## config.mk

```make
export PLATFORM = ihp-sg13g2
export DESIGN_NAME = fifo_rd_stream
export DESIGN_NICKNAME = d
export VERILOG_FILES = /design/src/rtl/fifo_rd_stream.sv
export SDC_FILE = /design/constraint.sdc
export NUM_CORES = 1
export LEC_CHECK = 0
export BUFFER_PORTS_ARGS = -buffer_cell sg13g2_buf_1
export CORE_ASPECT_RATIO = 1.25
export CORE_UTILIZATION = 40
export DETAILED_ROUTE_END_ITERATION = 10
export PLACE_DENSITY = 0.8
export SYNTH_ARGS = -nofsm -noshare
export SYNTH_HDL_FRONTEND = slang
export SYNTH_SLANG_ARGS = --single-unit
```

## constraint.sdc

```tcl
create_clock -name clk_rd -period 1.51 [get_ports clk_rd]
set_clock_uncertainty 0.1 [all_clocks]
set_input_delay 0.302 -clock clk_rd [delete_from_list [all_inputs] [get_ports clk_rd]]
set_output_delay 0.302 -clock clk_rd [all_outputs]
set_load 0.05 [all_outputs]
```

## src/rtl/fifo_rd_stream.sv

```systemverilog
// Read-side consumer of the async FIFO: issues rd_en, captures data_out and re-presents it as a valid/ready stream.
// Optional statistics counters are built when FIFO_RD_STREAM_STATS_EN is defined.
module fifo_rd_stream #(
  parameter int DATA_WIDTH = 8,
  parameter int CNT_WIDTH  = 16
) (
  input  logic                  clk_rd,
  input  logic                  rst_n,
  input  logic                  en,
  input  logic                  empty,
  input  logic [DATA_WIDTH-1:0] data_out,
  output logic                  rd_en,
  output logic                  m_valid,
  output logic [DATA_WIDTH-1:0] m_data,
  input  logic                  m_ready,
  output logic                  busy,
  output logic [CNT_WIDTH-1:0]  rd_count,
  output logic [CNT_WIDTH-1:0]  stall_count
);

  typedef enum logic [1:0] {
    ST_IDLE   = 2'd0,
    ST_STREAM = 2'd1,
    ST_DRAIN  = 2'd2
  } state_e;

  state_e                state_q;
  logic [1:0]            occ_q;
  logic [1:0]            occ_d;
  logic                  inflight_q;
  logic [DATA_WIDTH-1:0] head_q;
  logic [DATA_WIDTH-1:0] head_d;
  logic [DATA_WIDTH-1:0] tail_q;
  logic [DATA_WIDTH-1:0] tail_d;
  logic                  pop_s;
  logic [1:0]            occ_after_pop_s;
  logic [2:0]            level_s;

  assign m_valid = (occ_q != 2'd0);
  assign m_data  = head_q;
  assign busy    = (state_q == ST_STREAM) || (state_q == ST_DRAIN);

  // Read request: level counts buffered plus in-flight words after this cycle's pop, so the buffer never overflows.
  always_comb begin
    pop_s           = m_valid & m_ready;
    occ_after_pop_s = occ_q - {1'b0, pop_s};
    level_s         = {1'b0, occ_q} + {2'b00, inflight_q} - {2'b00, pop_s};
    rd_en           = (state_q == ST_STREAM) & en & ~empty & (level_s < 3'd2);
  end

  // Buffer next state: head shifts on pop, the returning word lands in the first free slot.
  always_comb begin
    head_d = head_q;
    tail_d = tail_q;
    occ_d  = level_s[1:0];
    if (pop_s) begin
      head_d = tail_q;
    end else begin
      head_d = head_q;
    end
    if (inflight_q) begin
      if (occ_after_pop_s == 2'd0) begin
        head_d = data_out;
      end else begin
        tail_d = data_out;
      end
    end else begin
      tail_d = tail_q;
    end
  end

  // Buffer storage, occupancy and in-flight tracking.
  always_ff @(posedge clk_rd or negedge rst_n) begin
    if (!rst_n) begin
      head_q     <= {DATA_WIDTH{1'b0}};
      tail_q     <= {DATA_WIDTH{1'b0}};
      occ_q      <= 2'd0;
      inflight_q <= 1'b0;
    end else begin
      head_q     <= head_d;
      tail_q     <= tail_d;
      occ_q      <= occ_d;
      inflight_q <= rd_en;
    end
  end

  // Control FSM; DRAIN keeps delivering buffered and in-flight words before returning to IDLE.
  always_ff @(posedge clk_rd or negedge rst_n) begin
    if (!rst_n) begin
      state_q <= ST_IDLE;
    end else begin
      case (state_q)
        ST_IDLE: begin
          if (en) state_q <= ST_STREAM;
          else    state_q <= ST_IDLE;
        end
        ST_STREAM: begin
          if (!en) state_q <= ST_DRAIN;
          else     state_q <= ST_STREAM;
        end
        ST_DRAIN: begin
          if (en)                                   state_q <= ST_STREAM;
          else if ((occ_q == 2'd0) && !inflight_q)  state_q <= ST_IDLE;
          else                                      state_q <= ST_DRAIN;
        end
        default: state_q <= ST_IDLE;
      endcase
    end
  end

`ifdef FIFO_RD_STREAM_STATS_EN
  logic [CNT_WIDTH-1:0] rd_count_q;
  logic [CNT_WIDTH-1:0] stall_count_q;

  // Delivery and back-pressure counters, wrapping naturally.
  always_ff @(posedge clk_rd or negedge rst_n) begin
    if (!rst_n) begin
      rd_count_q    <= {CNT_WIDTH{1'b0}};
      stall_count_q <= {CNT_WIDTH{1'b0}};
    end else begin
      if (pop_s) rd_count_q <= rd_count_q + {{(CNT_WIDTH-1){1'b0}}, 1'b1};
      else       rd_count_q <= rd_count_q;
      if (m_valid && !m_ready) stall_count_q <= stall_count_q + {{(CNT_WIDTH-1){1'b0}}, 1'b1};
      else                     stall_count_q <= stall_count_q;
    end
  end

  assign rd_count    = rd_count_q;
  assign stall_count = stall_count_q;
`else
  assign rd_count    = {CNT_WIDTH{1'b0}};
  assign stall_count = {CNT_WIDTH{1'b0}};
`endif

endmodule

```

==> impl_results.html, run 1 <==
<table>
<tr><th>Metric</th><th>Value</th></tr>
<tr><th colspan="2">Finish</th></tr>
<tr><td>Most common cell after layout, fill and taps aside</td><td>sg13g2_tielo</td></tr>
<tr><td>Fraction of final layout cells with drive strength greater than 1</td><td>0.0593</td></tr>
<tr><td>Fin nets</td><td>~150</td></tr>
<tr><td>Leading cell types in the layout, fill and taps excluded</td><td>sg13g2_tielo, sg13g2_buf_1, sg13g2_mux2_1</td></tr>
<tr><td>Area grow syn2layout</td><td>11.9%</td></tr>
<tr><td>Count of inserted antenna diode cells</td><td>0</td></tr>
<tr><td>Final non-filler cell total</td><td>about 140</td></tr>
<tr><td>Final standard cell utilization of the core</td><td>0.470</td></tr>
<tr><th colspan="2">Setup path</th></tr>
<tr><td>Worst reg2reg setup slack</td><td>approximately 390 ps</td></tr>
<tr><td>Number of cells on the worst reg-to-reg path</td><td>3</td></tr>
<tr><td>Crit Path Category</td><td>flip-flop to output port</td></tr>
<tr><td>WP data arrival</td><td>980 ps</td></tr>
<tr><td>Capture point of the worst reg-to-reg path</td><td>m_data[2]$_DFF_PN0_</td></tr>
<tr><td>CP required</td><td>1110 ps</td></tr>
<tr><td>Critical path peak fanout</td><td>4</td></tr>
<tr><td>Kind of end point of the critical path</td><td>output port</td></tr>
<tr><td>Startpoint type of the worst setup path</td><td>flip-flop</td></tr>
<tr><td>Worst r2r src</td><td>inflight_q$_DFF_PN0_</td></tr>
<tr><th colspan="2">Yosys</th></tr>
<tr><td>Sequential cell area fraction in the yosys report</td><td>0.520</td></tr>
<tr><td>Largest cells by area after synthesis</td><td>sg13g2_dfrbpq_1, sg13g2_mux2_1, sg13g2_buf_1</td></tr>
<tr><td>Synthesized netlist cell count</td><td>around 100</td></tr>
<tr><td>Count of different cell masters after synthesis</td><td>21</td></tr>
<tr><td>Warnings, synthesis</td><td>1</td></tr>
<tr><td>Yosys reg bits</td><td>21</td></tr>
<tr><td>Cell type with the highest aggregate area in the netlist</td><td>sg13g2_dfrbpq_1</td></tr>
<tr><td>Predominant post-synthesis flop cell</td><td>sg13g2_dfrbpq_1</td></tr>
<tr><td>Post-synthesis instance area</td><td>between 1500 and 2000 um2</td></tr>
<tr><td>Fraction of synthesized cell area taken by the top area cell type</td><td>0.520</td></tr>
<tr><td>Mean post-synth cell area</td><td>19.0 um2</td></tr>
<tr><th colspan="2">GRT</th></tr>
<tr><td>First-pass GRT wire length</td><td>5.31 mm</td></tr>
<tr><td>Overall Global Routing Usage</td><td>0.0461</td></tr>
<tr><td>Vias in the first global route</td><td>around 780</td></tr>
<tr><td>Number of antenna violations at the first check in global routing</td><td>0</td></tr>
<tr><td>Largest net degree at the start of global routing</td><td>9</td></tr>
<tr><td>Overflow left after global routing</td><td>0</td></tr>
<tr><th colspan="2">Clock network</th></tr>
<tr><td>CTS root buffer</td><td>sg13g2_buf_4</td></tr>
<tr><td>Resize count post-CTS</td><td>0</td></tr>
<tr><td>Source-to-sink clock delay at the later pin of the worst-skew pair</td><td>190 ps</td></tr>
<tr><td>Clock slew seen by the registers of the worst setup and hold paths</td><td>~40 ps</td></tr>
<tr><td>Post-CTS Hold Buffers</td><td>0</td></tr>
<tr><td>CTS tree</td><td>built</td></tr>
<tr><td>Clock sink count</td><td>21</td></tr>
<tr><td>Post-CTS setup-driven buffer insertion count</td><td>0</td></tr>
<tr><td>CTS H-tree depth</td><td>2</td></tr>
<tr><td>Clock buffer depth</td><td>2</td></tr>
<tr><td>Number of buffers created by CTS</td><td>5</td></tr>
<tr><th colspan="2">STA</th></tr>
<tr><td>Post-layout min period</td><td>1380 ps</td></tr>
<tr><td>Fmax</td><td>724 MHz</td></tr>
<tr><td>Number of max-fanout violations in the final report</td><td>0</td></tr>
<tr><td>Number of max-slew violations in the final report</td><td>0</td></tr>
<tr><td>Hold violation total from the final report</td><td>0</td></tr>
<tr><td>Worst slack on hold paths</td><td>196 ps</td></tr>
<tr><td>Setup violation total in the final timing report</td><td>0</td></tr>
<tr><td>Worst rel slew slack</td><td>0.862</td></tr>
<tr><td>RSZ-0062 raised after global routing</td><td>false</td></tr>
<tr><td>PnR worst setup slack</td><td>129 ps</td></tr>
<tr><td>Total Neg Setup Slack</td><td>0 ps</td></tr>
<tr><td>Worst slew pin tran</td><td>between 300 and 400 ps</td></tr>
<tr><td>Final critical-path share of the clock period</td><td>0.915</td></tr>
<tr><th colspan="2">Route</th></tr>
<tr><td>DRT Wirelength</td><td>around 3.4 mm</td></tr>
<tr><td>WL Metal3</td><td>roughly 1.8 mm</td></tr>
<tr><td>Remaining design rule violation count</td><td>0</td></tr>
<tr><td>WL Metal4</td><td>0 um</td></tr>
<tr><td>Final ANT Viol Nets</td><td>0</td></tr>
<tr><td>Vias per Instance</td><td>~4.8</td></tr>
<tr><td>Top Layer Used</td><td>Metal3</td></tr>
<tr><td>First-iteration detailed-routing DRC count</td><td>10</td></tr>
<tr><td>First-pass DRT Iterations</td><td>4</td></tr>
<tr><td>Number of vias after detailed routing</td><td>about 650</td></tr>
<tr><td>Post-route Metal2 wirelength</td><td>1.69 mm</td></tr>
<tr><td>Average wire per cell in the routed design</td><td>25.5 um</td></tr>
<tr><th colspan="2">Hold path</th></tr>
<tr><td>Terminating pin of the worst hold path</td><td>state_q[0]$_DFF_PN0_</td></tr>
<tr><td>WHS Path Cells</td><td>3</td></tr>
<tr><td>Worst hold path class</td><td>input pin to flip-flop</td></tr>
<tr><td>Startpoint of the worst hold path</td><td>en</td></tr>
<tr><th colspan="2">Floorplanning</th></tr>
<tr><td>Number of I/O pins</td><td>between 50 and 60</td></tr>
<tr><td>Placement row count</td><td>20</td></tr>
<tr><td>Overall die area</td><td>between 10000 and 15000 um2</td></tr>
<tr><td>Initial core utilization</td><td>0.420</td></tr>
<tr><td>Chip Width</td><td>around 100 um</td></tr>
<tr><td>Vertical extent of the die</td><td>114 um</td></tr>
<tr><td>Well Taps</td><td>0</td></tr>
<tr><td>Core region area</td><td>~4700 um2</td></tr>
<tr><th colspan="2">Power</th></tr>
<tr><td>LEAKAGE</td><td>~0.17 uW</td></tr>
<tr><td>Power density normalized to cell area</td><td>approximately 950 nW/um2</td></tr>
<tr><td>Maximum resistive drop on vdd</td><td>between 4 and 5 mV</td></tr>
<tr><th colspan="2">Outcome</th></tr>
<tr><td>Status</td><td>finished clean</td></tr>
<tr><th colspan="2">Placement</th></tr>
<tr><td>Post-DP HPWL</td><td>2.80 mm</td></tr>
<tr><td>GP Congestion</td><td>0.550</td></tr>
<tr><td>Post-Place Worst Slack</td><td>between 150 and 200 ps</td></tr>
<tr><td>Post-placement cell count</td><td>between 100 and 150</td></tr>
<tr><td>Buffers added on ports</td><td>23</td></tr>
<tr><th colspan="2">Flow run</th></tr>
<tr><td>Number of max-capacitance violations reported</td><td>0</td></tr>
</table>
-- routing by layer --
metal	GRT usage	vias up
Metal4	0	0
Metal2	0.111	293
Metal5	0	-
Metal1	-	358
Metal3	0.0775	0
-- worst max-delay path by stage --
stage	startpoint	end	slack, ps
after floorplan	en	rd_en	250
after global placement	m_ready	rd_en	220
after detailed placement	m_ready	rd_en	190
after CTS	inflight_q$_DFF_PN0_	rd_en	110
after global routing	inflight_q$_DFF_PN0_	rd_en	40
final	state_q[0]$_DFF_PN0_	rd_en	130
-- metrics by stage --
step	total power, uW	cell area (um2)
floorplan	1750	2200
global route	2220	2220
detailed placement	1880	2130
global placement	1860	2130
CTS	2130	2220
finish	2110	2220
-- critical path, stage by stage (launching register included) --
cell	delay (ps)
sg13g2_dfrbpq_1	220
sg13g2_inv_1	50
sg13g2_or4_1	200
sg13g2_a21oi_1	90
sg13g2_buf_1	230
-- cell usage after synthesis, drive strengths merged (2+ instances only) --
cell type and n:
a21o 2, a21oi 2, buf 35, dfrbpq 21, inv 3, mux2 24, nand2b 2, nor2b 2
o21ai 2, xor2 2
-- sequential cells by signal, indices dropped and copies added, names as in the netlist --
name / count
inflight_q: 1
m_data: 8
state_q: 2
occ_q: 2
tail_q: 8
-- kinds of logic (layout without fill, tap and decap cells) --
family          count (synthesis)  count (layout)  share of synthesized area
buf+inv                        38              38                      0.148
mux                            24              24                      0.220
flops                          21              21                      0.520
simple gates                   11              11                     0.0559
compound gates                  6               6                     0.0312
xor+xnor                        3               3                     0.0220
other cells                     1              32                    0.00367
-- where the power goes --
part	internal [uW]	switching, uW
Clock	128	122
Sequential	1070	84.2
Combinational	281	427
Total	1480	633
-- final cells by class --
type	count	area (um2)
clock buffer	5	72.6
clock inverter	3	16.3
fill	274	2500
inverter	3	16.3
multi-input combinational	44	651
sequential	21	1030
tie	32	232
timing repair buffer	27	198
Power figures use the tool's default switching activity.
==> inputs of run 2 (changes only) <==
clock period = 1.4 ns   (was 1.51 ns; I/O delays follow)
==> run 2 against run 1 <==
Effect of this change: cell count increased by 0.74%; highest routed layer unchanged; largest power group unchanged; flip-flop and latch count unchanged; combinational power increased by 7.5%; core utilization increased by 0.19 points.
==> impl_results.html, run 2 (synthesized netlist as in run 1, its figures left out) <==
<table>
<tr><th>Metric</th><th>Value</th></tr>
<tr><th colspan="2">GRT</th></tr>
<tr><td>Largest net degree at the start of global routing</td><td>9 (unchanged)</td></tr>
<tr><td>Number of antenna violations at the first check in global routing</td><td>0 (unchanged)</td></tr>
<tr><td>First-pass GRT wire length</td><td>5.57 mm (+4.7%)</td></tr>
<tr><td>Vias in the first global route</td><td>793 (+1.9%)</td></tr>
<tr><td>Overflow left after global routing</td><td>0 (unchanged)</td></tr>
<tr><td>Overall Global Routing Usage</td><td>0.0483 (+0.00213)</td></tr>
<tr><th colspan="2">Route</th></tr>
<tr><td>Vias per Instance</td><td>4.82 (about the same)</td></tr>
<tr><td>Final ANT Viol Nets</td><td>0 (unchanged)</td></tr>
<tr><td>First-iteration detailed-routing DRC count</td><td>28 (+18)</td></tr>
<tr><td>DRT Wirelength</td><td>3.46 mm (+0.46%)</td></tr>
<tr><td>First-pass DRT Iterations</td><td>4 (unchanged)</td></tr>
<tr><td>Number of vias after detailed routing</td><td>656 (+0.77%)</td></tr>
<tr><td>Remaining design rule violation count</td><td>0 (unchanged)</td></tr>
<tr><td>Average wire per cell in the routed design</td><td>25.4 um (-0.27%)</td></tr>
<tr><th colspan="2">Floorplanning</th></tr>
<tr><td>Well Taps</td><td>0 (unchanged)</td></tr>
<tr><td>Overall die area</td><td>11100 um2 (unchanged)</td></tr>
<tr><td>Placement row count</td><td>20 (unchanged)</td></tr>
<tr><td>Core region area</td><td>4720 um2 (unchanged)</td></tr>
<tr><td>Vertical extent of the die</td><td>114 um (unchanged)</td></tr>
<tr><td>Initial core utilization</td><td>0.420 (unchanged)</td></tr>
<tr><td>Chip Width</td><td>97.9 um (unchanged)</td></tr>
<tr><td>Number of I/O pins</td><td>56 (unchanged)</td></tr>
<tr><th colspan="2">Power</th></tr>
<tr><td>LEAKAGE</td><td>0.165 uW (-1.1%)</td></tr>
<tr><td>Power density normalized to cell area</td><td>1020 nW/um2 (+7.4%)</td></tr>
<tr><td>Maximum resistive drop on vdd</td><td>4.37 mV (-10%)</td></tr>
<tr><td>Sum of internal, switching and leakage power</td><td>2280 uW (+7.8%)</td></tr>
<tr><th colspan="2">Setup path</th></tr>
<tr><td>Critical path peak fanout</td><td>4 (unchanged)</td></tr>
<tr><td>Buffers plus inverters on the worst setup path</td><td>2 (unchanged)</td></tr>
<tr><td>Kind of end point of the critical path</td><td>output port</td></tr>
<tr><td>Crit path max-delay family</td><td>flip-flops</td></tr>
<tr><td>Crit Path Category</td><td>flip-flop to output port</td></tr>
<tr><td>Biggest cell delay along the critical path</td><td>220 ps (about the same)</td></tr>
<tr><td>CP cell instances</td><td>inv_1 -&gt; or4_1 -&gt; a21oi_1 -&gt; buf_2</td></tr>
<tr><td>Startpoint type of the worst setup path</td><td>flip-flop</td></tr>
<tr><td>WP data arrival</td><td>920 ps (-60 ps)</td></tr>
<tr><td>Crit path max-delay cell type</td><td>sg13g2_dfrbpq_1</td></tr>
<tr><td>CP required</td><td>1020 ps (-90 ps)</td></tr>
<tr><th colspan="2">Clock network</th></tr>
<tr><td>CTS H-tree depth</td><td>2 (unchanged)</td></tr>
<tr><td>Number of buffers created by CTS</td><td>5 (unchanged)</td></tr>
<tr><td>Clock buffer depth</td><td>2 (unchanged)</td></tr>
<tr><td>CTS root buffer</td><td>sg13g2_buf_4</td></tr>
<tr><td>Clock slew seen by the registers of the worst setup and hold paths</td><td>40 ps (about the same)</td></tr>
<tr><td>Source-to-sink clock delay at the later pin of the worst-skew pair</td><td>190 ps (about the same)</td></tr>
<tr><td>Post-CTS setup-driven buffer insertion count</td><td>0 (unchanged)</td></tr>
<tr><td>CTS tree</td><td>built</td></tr>
<tr><td>Post-CTS Hold Buffers</td><td>0 (unchanged)</td></tr>
<tr><td>Clock sink count</td><td>21 (unchanged)</td></tr>
<tr><th colspan="2">STA</th></tr>
<tr><td>Hold violation total from the final report</td><td>0 (unchanged)</td></tr>
<tr><td>Number of max-fanout violations in the final report</td><td>0 (unchanged)</td></tr>
<tr><td>Post-layout min period</td><td>roughly 1300 ps</td></tr>
<tr><td>Total Neg Setup Slack</td><td>0 ps (unchanged)</td></tr>
<tr><td>Number of max-slew violations in the final report</td><td>0 (unchanged)</td></tr>
<tr><td>Setup violation total in the final timing report</td><td>0 (unchanged)</td></tr>
<tr><td>Fmax</td><td>771 MHz</td></tr>
<tr><td>Final critical-path share of the clock period</td><td>0.926</td></tr>
<tr><td>RSZ-0062 raised after global routing</td><td>false</td></tr>
<tr><td>Worst slew pin tran</td><td>248 ps (-97.9 ps)</td></tr>
<tr><td>Worst rel slew slack</td><td>0.901 (+0.0391)</td></tr>
<tr><th colspan="2">Placement</th></tr>
<tr><td>Cell area reported after detailed placement</td><td>2130 um2 (+0.34%)</td></tr>
<tr><td>Buffers added on ports</td><td>23 (unchanged)</td></tr>
<tr><td>Post-DP HPWL</td><td>2.76 mm (-1.1%)</td></tr>
<tr><td>GP Congestion</td><td>0.545 (-0.87%)</td></tr>
<tr><th colspan="2">Finish</th></tr>
<tr><td>Area grow syn2layout</td><td>12.4%</td></tr>
<tr><td>Fin nets</td><td>148 (+0.68%)</td></tr>
<tr><td># fillers</td><td>281 (+2.6%)</td></tr>
<tr><td>Final standard cell utilization of the core</td><td>0.472 (+0.00192)</td></tr>
<tr><td>Most common cell after layout, fill and taps aside</td><td>sg13g2_tielo</td></tr>
<tr><td>Leading cell types in the layout, fill and taps excluded</td><td>sg13g2_tielo, sg13g2_buf_1, sg13g2_mux2_1</td></tr>
<tr><td>Final non-filler cell area</td><td>2220 um2 (+0.41%)</td></tr>
<tr><td>Count of inserted antenna diode cells</td><td>0 (unchanged)</td></tr>
<tr><td>Fraction of final layout cells with drive strength greater than 1</td><td>0.0662 (+0.00692)</td></tr>
<tr><th colspan="2">Flow run</th></tr>
<tr><td>Number of max-capacitance violations reported</td><td>0 (unchanged)</td></tr>
<tr><th colspan="2">Hold path</th></tr>
<tr><td>Worst hold path class</td><td>input pin to flip-flop</td></tr>
<tr><th colspan="2">Outcome</th></tr>
<tr><td>Status</td><td>finished clean</td></tr>
</table>
==> run 2: cell count changes in the layout (fill, tap and decap cells not counted) <==
cell	before	now
sg13g2_buf_2	1	2
==> run 2: worst paths after layout <==
kind	slack, ps	cells after the start	startpoint	endpoint
max in group asynchronous	620	2	rst_n	state_q[0]$_DFF_PN0_
setup / recovery	100	4	state_q[0]$_DFF_PN0_	rd_en
hold / removal	170	3	en	state_q[0]$_DFF_PN0_
hold reg to reg	210	1	state_q[1]$_DFF_PN0_	state_q[0]$_DFF_PN0_
min in group asynchronous	280	1	rst_n	tail_q[2]$_DFFE_PN0P_
setup reg to reg	260	4	occ_q[0]$_DFF_PN0_	m_data[6]$_DFF_PN0_
==> run 2: layout make-up <==
| type | instances | area [um2] | area share |
|---|---|---|---|
| Inverter | 3 | 16.3 | 0.00734 |
| Sequential cell | 21 | 1030 | 0.462 |
| Clock buffer | 5 | 72.6 | 0.0326 |
| Tie cell | 32 | 232 | 0.104 |
| Timing Repair Buffer | 28 | 207 | 0.0930 |
| Clock inverter | 3 | 16.3 | 0.00734 |
| Multi-Input combinational cell | 44 | 651 | 0.293 |
==> run 2: layer usage <==
metal   global-route usage  part of all wire  wire (um)  vias up
Metal4                   0                 0          0        0
Metal2               0.117              0.49       1700      293
Metal1                   -                 -          -      363
Metal5                   0                 0          0        -
Metal3              0.0805              0.51       1760        0
==> run 2: timing repair <==
| action | CTS | global route |
|---|---|---|
| setup endpoints to repair | 0 | 1 |
| gates resized for setup | 0 | 1 |
| endpoints found under the hold margin | 0 | 0 |
==> run 2: per-stage QoR <==
step	instances	hold WS [ps]	setup slack [ps]
after floorplan	135	172	183
after global placement	128	189	150
after detailed placement	128	206	136
after CTS	136	169	29.3
after global routing	136	184	34.2
final	136	170	103
==> run 2: power breakdown <==
part           switching (uW)  total [uW]  internal (uW)
Combinational             457         761            304
Clock                     134         272            138
Sequential               89.1        1250           1160
Total                     680        2280           1600
==> run 2: tightest hold or removal path, delay by kind of cell <==
kind / cells / cell delay (ps)
AOI/OAI and AO/OA: 1 / 40
buffers and inverters: 2 / 110
==> inputs of run 3 (changes only) <==
CTS_BUF_LIST = sg13g2_buf_8 sg13g2_buf_16   (was not set)
==> run 3 against run 2 <==
Effect of this change: combinational power is essentially flat; count of clock-buffer cells in the layout is the same; die area is the same; routed wire length shrank 0.17%; sequential share of layout area shrank 0.89 points; largest cell class unchanged; non-clock buffer count is the same; critical path type unchanged; critical endpoint unchanged; flip-flop and latch count is the same; via count grew 1.4%; first-iteration DRC count grew 25%; global-route usage grew 0.14 points; worst hold slack gained 40 ps; sequential power is essentially flat.
==> impl_results.html, run 3 (synthesized netlist as in run 1, its figures left out) <==
<table>
<tr><th>Metric</th><th>Value</th></tr>
<tr><th colspan="2">Finish</th></tr>
<tr><td>Combined area of the multi-input logic cells</td><td>651 um2 (unchanged)</td></tr>
<tr><td>Most common cell after layout, fill and taps aside</td><td>sg13g2_tielo</td></tr>
<tr><td>Final non-filler cell total</td><td>136 (unchanged)</td></tr>
<tr><td>Count of inserted antenna diode cells</td><td>0 (unchanged)</td></tr>
<tr><td>Area grow syn2layout</td><td>14.6%</td></tr>
<tr><td>Fin nets</td><td>148 (unchanged)</td></tr>
<tr><td># fillers</td><td>281 (unchanged)</td></tr>
<tr><td>Fraction of final layout cells with drive strength greater than 1</td><td>0.0588 (-0.00735)</td></tr>
<tr><td>Sequential cell area in the final layout</td><td>1030 um2 (unchanged)</td></tr>
<tr><td>Final non-filler cell area</td><td>2270 um2 (+2.0%)</td></tr>
<tr><td>Leading cell types in the layout, fill and taps excluded</td><td>sg13g2_tielo, sg13g2_buf_1, sg13g2_mux2_1</td></tr>
<tr><th colspan="2">Route</th></tr>
<tr><td>First-iteration detailed-routing DRC count</td><td>35 (+25%)</td></tr>
<tr><td>First-pass DRT Iterations</td><td>4 (unchanged)</td></tr>
<tr><td>Average wire per cell in the routed design</td><td>25.4 um (-0.17%)</td></tr>
<tr><td>WL Metal3</td><td>1.79 mm (+1.8%)</td></tr>
<tr><td>Post-route Metal2 wirelength</td><td>1.63 mm (-4.1%)</td></tr>
<tr><td>Vias per Instance</td><td>4.89 (+1.4%)</td></tr>
<tr><td>Number of vias after detailed routing</td><td>665 (+1.4%)</td></tr>
<tr><td>Remaining design rule violation count</td><td>0 (unchanged)</td></tr>
<tr><td>Final ANT Viol Nets</td><td>0 (unchanged)</td></tr>
<tr><td>DRT Wirelength</td><td>3.45 mm (-0.17%)</td></tr>
<tr><td>WL Metal4</td><td>31 um (+31 um)</td></tr>
<tr><th colspan="2">Placement</th></tr>
<tr><td>Buffers added on ports</td><td>23 (unchanged)</td></tr>
<tr><td>Cell area reported after detailed placement</td><td>2130 um2 (unchanged)</td></tr>
<tr><td>GP Congestion</td><td>0.545 (unchanged)</td></tr>
<tr><td>Post-DP HPWL</td><td>2.76 mm (unchanged)</td></tr>
<tr><td>Post-placement cell count</td><td>128 (unchanged)</td></tr>
<tr><th colspan="2">Floorplanning</th></tr>
<tr><td>Overall die area</td><td>11100 um2 (unchanged)</td></tr>
<tr><td>Initial core utilization</td><td>0.420 (unchanged)</td></tr>
<tr><td>Number of I/O pins</td><td>56 (unchanged)</td></tr>
<tr><td>Well Taps</td><td>0 (unchanged)</td></tr>
<tr><td>Core region area</td><td>4720 um2 (unchanged)</td></tr>
<tr><td>Vertical extent of the die</td><td>114 um (unchanged)</td></tr>
<tr><td>Placement row count</td><td>20 (unchanged)</td></tr>
<tr><td>Chip Width</td><td>97.9 um (unchanged)</td></tr>
<tr><th colspan="2">STA</th></tr>
<tr><td>Number of max-slew violations in the final report</td><td>0 (unchanged)</td></tr>
<tr><td>Post-layout min period</td><td>1300 ps (+3.67 ps)</td></tr>
<tr><td>Number of max-fanout violations in the final report</td><td>0 (unchanged)</td></tr>
<tr><td>Total Neg Setup Slack</td><td>0 ps (unchanged)</td></tr>
<tr><td>Worst slew pin tran</td><td>244 ps (-3.87 ps)</td></tr>
<tr><td>Worst rel slew slack</td><td>0.903 (+0.00155)</td></tr>
<tr><td>Final critical-path share of the clock period</td><td>0.929 (+0.00262)</td></tr>
<tr><td>Fmax</td><td>769 MHz (-0.28%)</td></tr>
<tr><td>Hold violation total from the final report</td><td>0 (unchanged)</td></tr>
<tr><td>RSZ-0062 raised after global routing</td><td>false</td></tr>
<tr><td>Setup violation total in the final timing report</td><td>0 (unchanged)</td></tr>
<tr><th colspan="2">Clock network</th></tr>
<tr><td>Number of buffers created by CTS</td><td>5 (unchanged)</td></tr>
<tr><td>CTS tree</td><td>built</td></tr>
<tr><td>Clock slew seen by the registers of the worst setup and hold paths</td><td>30 ps (about the same)</td></tr>
<tr><td>Post-CTS setup-driven buffer insertion count</td><td>0 (unchanged)</td></tr>
<tr><td>Clock sink count</td><td>21 (unchanged)</td></tr>
<tr><td>Clock buffer depth</td><td>2 (unchanged)</td></tr>
<tr><td>Post-CTS Hold Buffers</td><td>0 (unchanged)</td></tr>
<tr><td>Source-to-sink clock delay at the later pin of the worst-skew pair</td><td>140 ps (-50 ps)</td></tr>
<tr><td>CTS root buffer</td><td>sg13g2_buf_8</td></tr>
<tr><td>CTS H-tree depth</td><td>2 (unchanged)</td></tr>
<tr><td>Resize count post-CTS</td><td>0 (unchanged)</td></tr>
<tr><th colspan="2">Outcome</th></tr>
<tr><td>Status</td><td>finished clean</td></tr>
<tr><th colspan="2">GRT</th></tr>
<tr><td>Largest net degree at the start of global routing</td><td>9 (unchanged)</td></tr>
<tr><td>Overall Global Routing Usage</td><td>0.0496 (+0.00135)</td></tr>
<tr><td>Number of antenna violations at the first check in global routing</td><td>0 (unchanged)</td></tr>
<tr><td>Overflow left after global routing</td><td>0 (unchanged)</td></tr>
<tr><td>First-pass GRT wire length</td><td>5.59 mm (+0.52%)</td></tr>
<tr><td>Vias in the first global route</td><td>793 (unchanged)</td></tr>
<tr><th colspan="2">Setup path</th></tr>
<tr><td>CP required</td><td>1020 ps (about the same)</td></tr>
<tr><td>Critical path peak fanout</td><td>4 (unchanged)</td></tr>
<tr><td>Kind of end point of the critical path</td><td>output port</td></tr>
<tr><td>Startpoint type of the worst setup path</td><td>flip-flop</td></tr>
<tr><td>Crit Path Category</td><td>flip-flop to output port</td></tr>
<tr><td>WP data arrival</td><td>920 ps (about the same)</td></tr>
<tr><th colspan="2">Power</th></tr>
<tr><td>Power density normalized to cell area</td><td>1070 nW/um2 (+4.8%)</td></tr>
<tr><td>LEAKAGE</td><td>0.163 uW (-0.89%)</td></tr>
<tr><td>Maximum resistive drop on vdd</td><td>3.19 mV (-27%)</td></tr>
<tr><th colspan="2">Hold path</th></tr>
<tr><td>Worst hold path class</td><td>flip-flop to flip-flop</td></tr>
<tr><th colspan="2">Flow run</th></tr>
<tr><td>Number of max-capacitance violations reported</td><td>0 (unchanged)</td></tr>
</table>
[run 3: path summary, 6_finish.rpt]
kind	from	end	slack [ps]	cells past startpoint
worst max-delay path	state_q[0]$_DFF_PN0_	rd_en	100	4
worst min-delay path	state_q[1]$_DFF_PN0_	state_q[0]$_DFF_PN0_	210	1
worst max register to register	occ_q[0]$_DFF_PN0_	m_data[6]$_DFF_PN0_	280	4
worst min register to register	state_q[1]$_DFF_PN0_	state_q[0]$_DFF_PN0_	210	1
max in group asynchronous	rst_n	state_q[0]$_DFF_PN0_	560	2
min in group asynchronous	rst_n	tail_q[2]$_DFFE_PN0P_	330	1
[run 3: power by group]
| group | switching (uW) | total, uW | internal (uW) |
|---|---|---|---|
| logic | 457 | 760 | 304 |
| registers | 88.7 | 1250 | 1160 |
| clock network | 158 | 427 | 270 |
| total | 703 | 2440 | 1730 |
[run 3: per-layer routing]
layer / global-route usage / vias to the layer above / share of wire
Metal5: 0 / - / 0
Metal1: - / 362 / -
Metal3: 0.0838 / 5 / 0.52
Metal4: 0 / 0 / 0.0090
Metal2: 0.119 / 298 / 0.47
[run 3: critical path: stages, from the launching register on]
cell	delay (ps)
sg13g2_dfrbpq_1	220
sg13g2_inv_1	50
sg13g2_or4_1	210
sg13g2_a21oi_1	80
sg13g2_buf_1	220
[run 3: final cells by class]
type                    count  share of cell area
flip-flops and latches     21               0.454
multi-input cells          44               0.287
tie cells                  32               0.102
repair buffers             28              0.0904
clock buffers               5              0.0520
clock inverters             3             0.00720
inverters                   3             0.00720
[run 3: through the flow]
stage / hold slack (ps) / utilization / setup slack, ps / power (uW)
floorplan: 172 / - / 183 / 1890
global placement: 189 / 0.452 / 150 / 2000
detailed placement: 206 / 0.452 / 136 / 2020
CTS: 213 / 0.481 / 84.2 / 2460
global route: 233 / 0.481 / 31.8 / 2560
finish: 210 / 0.481 / 99.7 / 2440
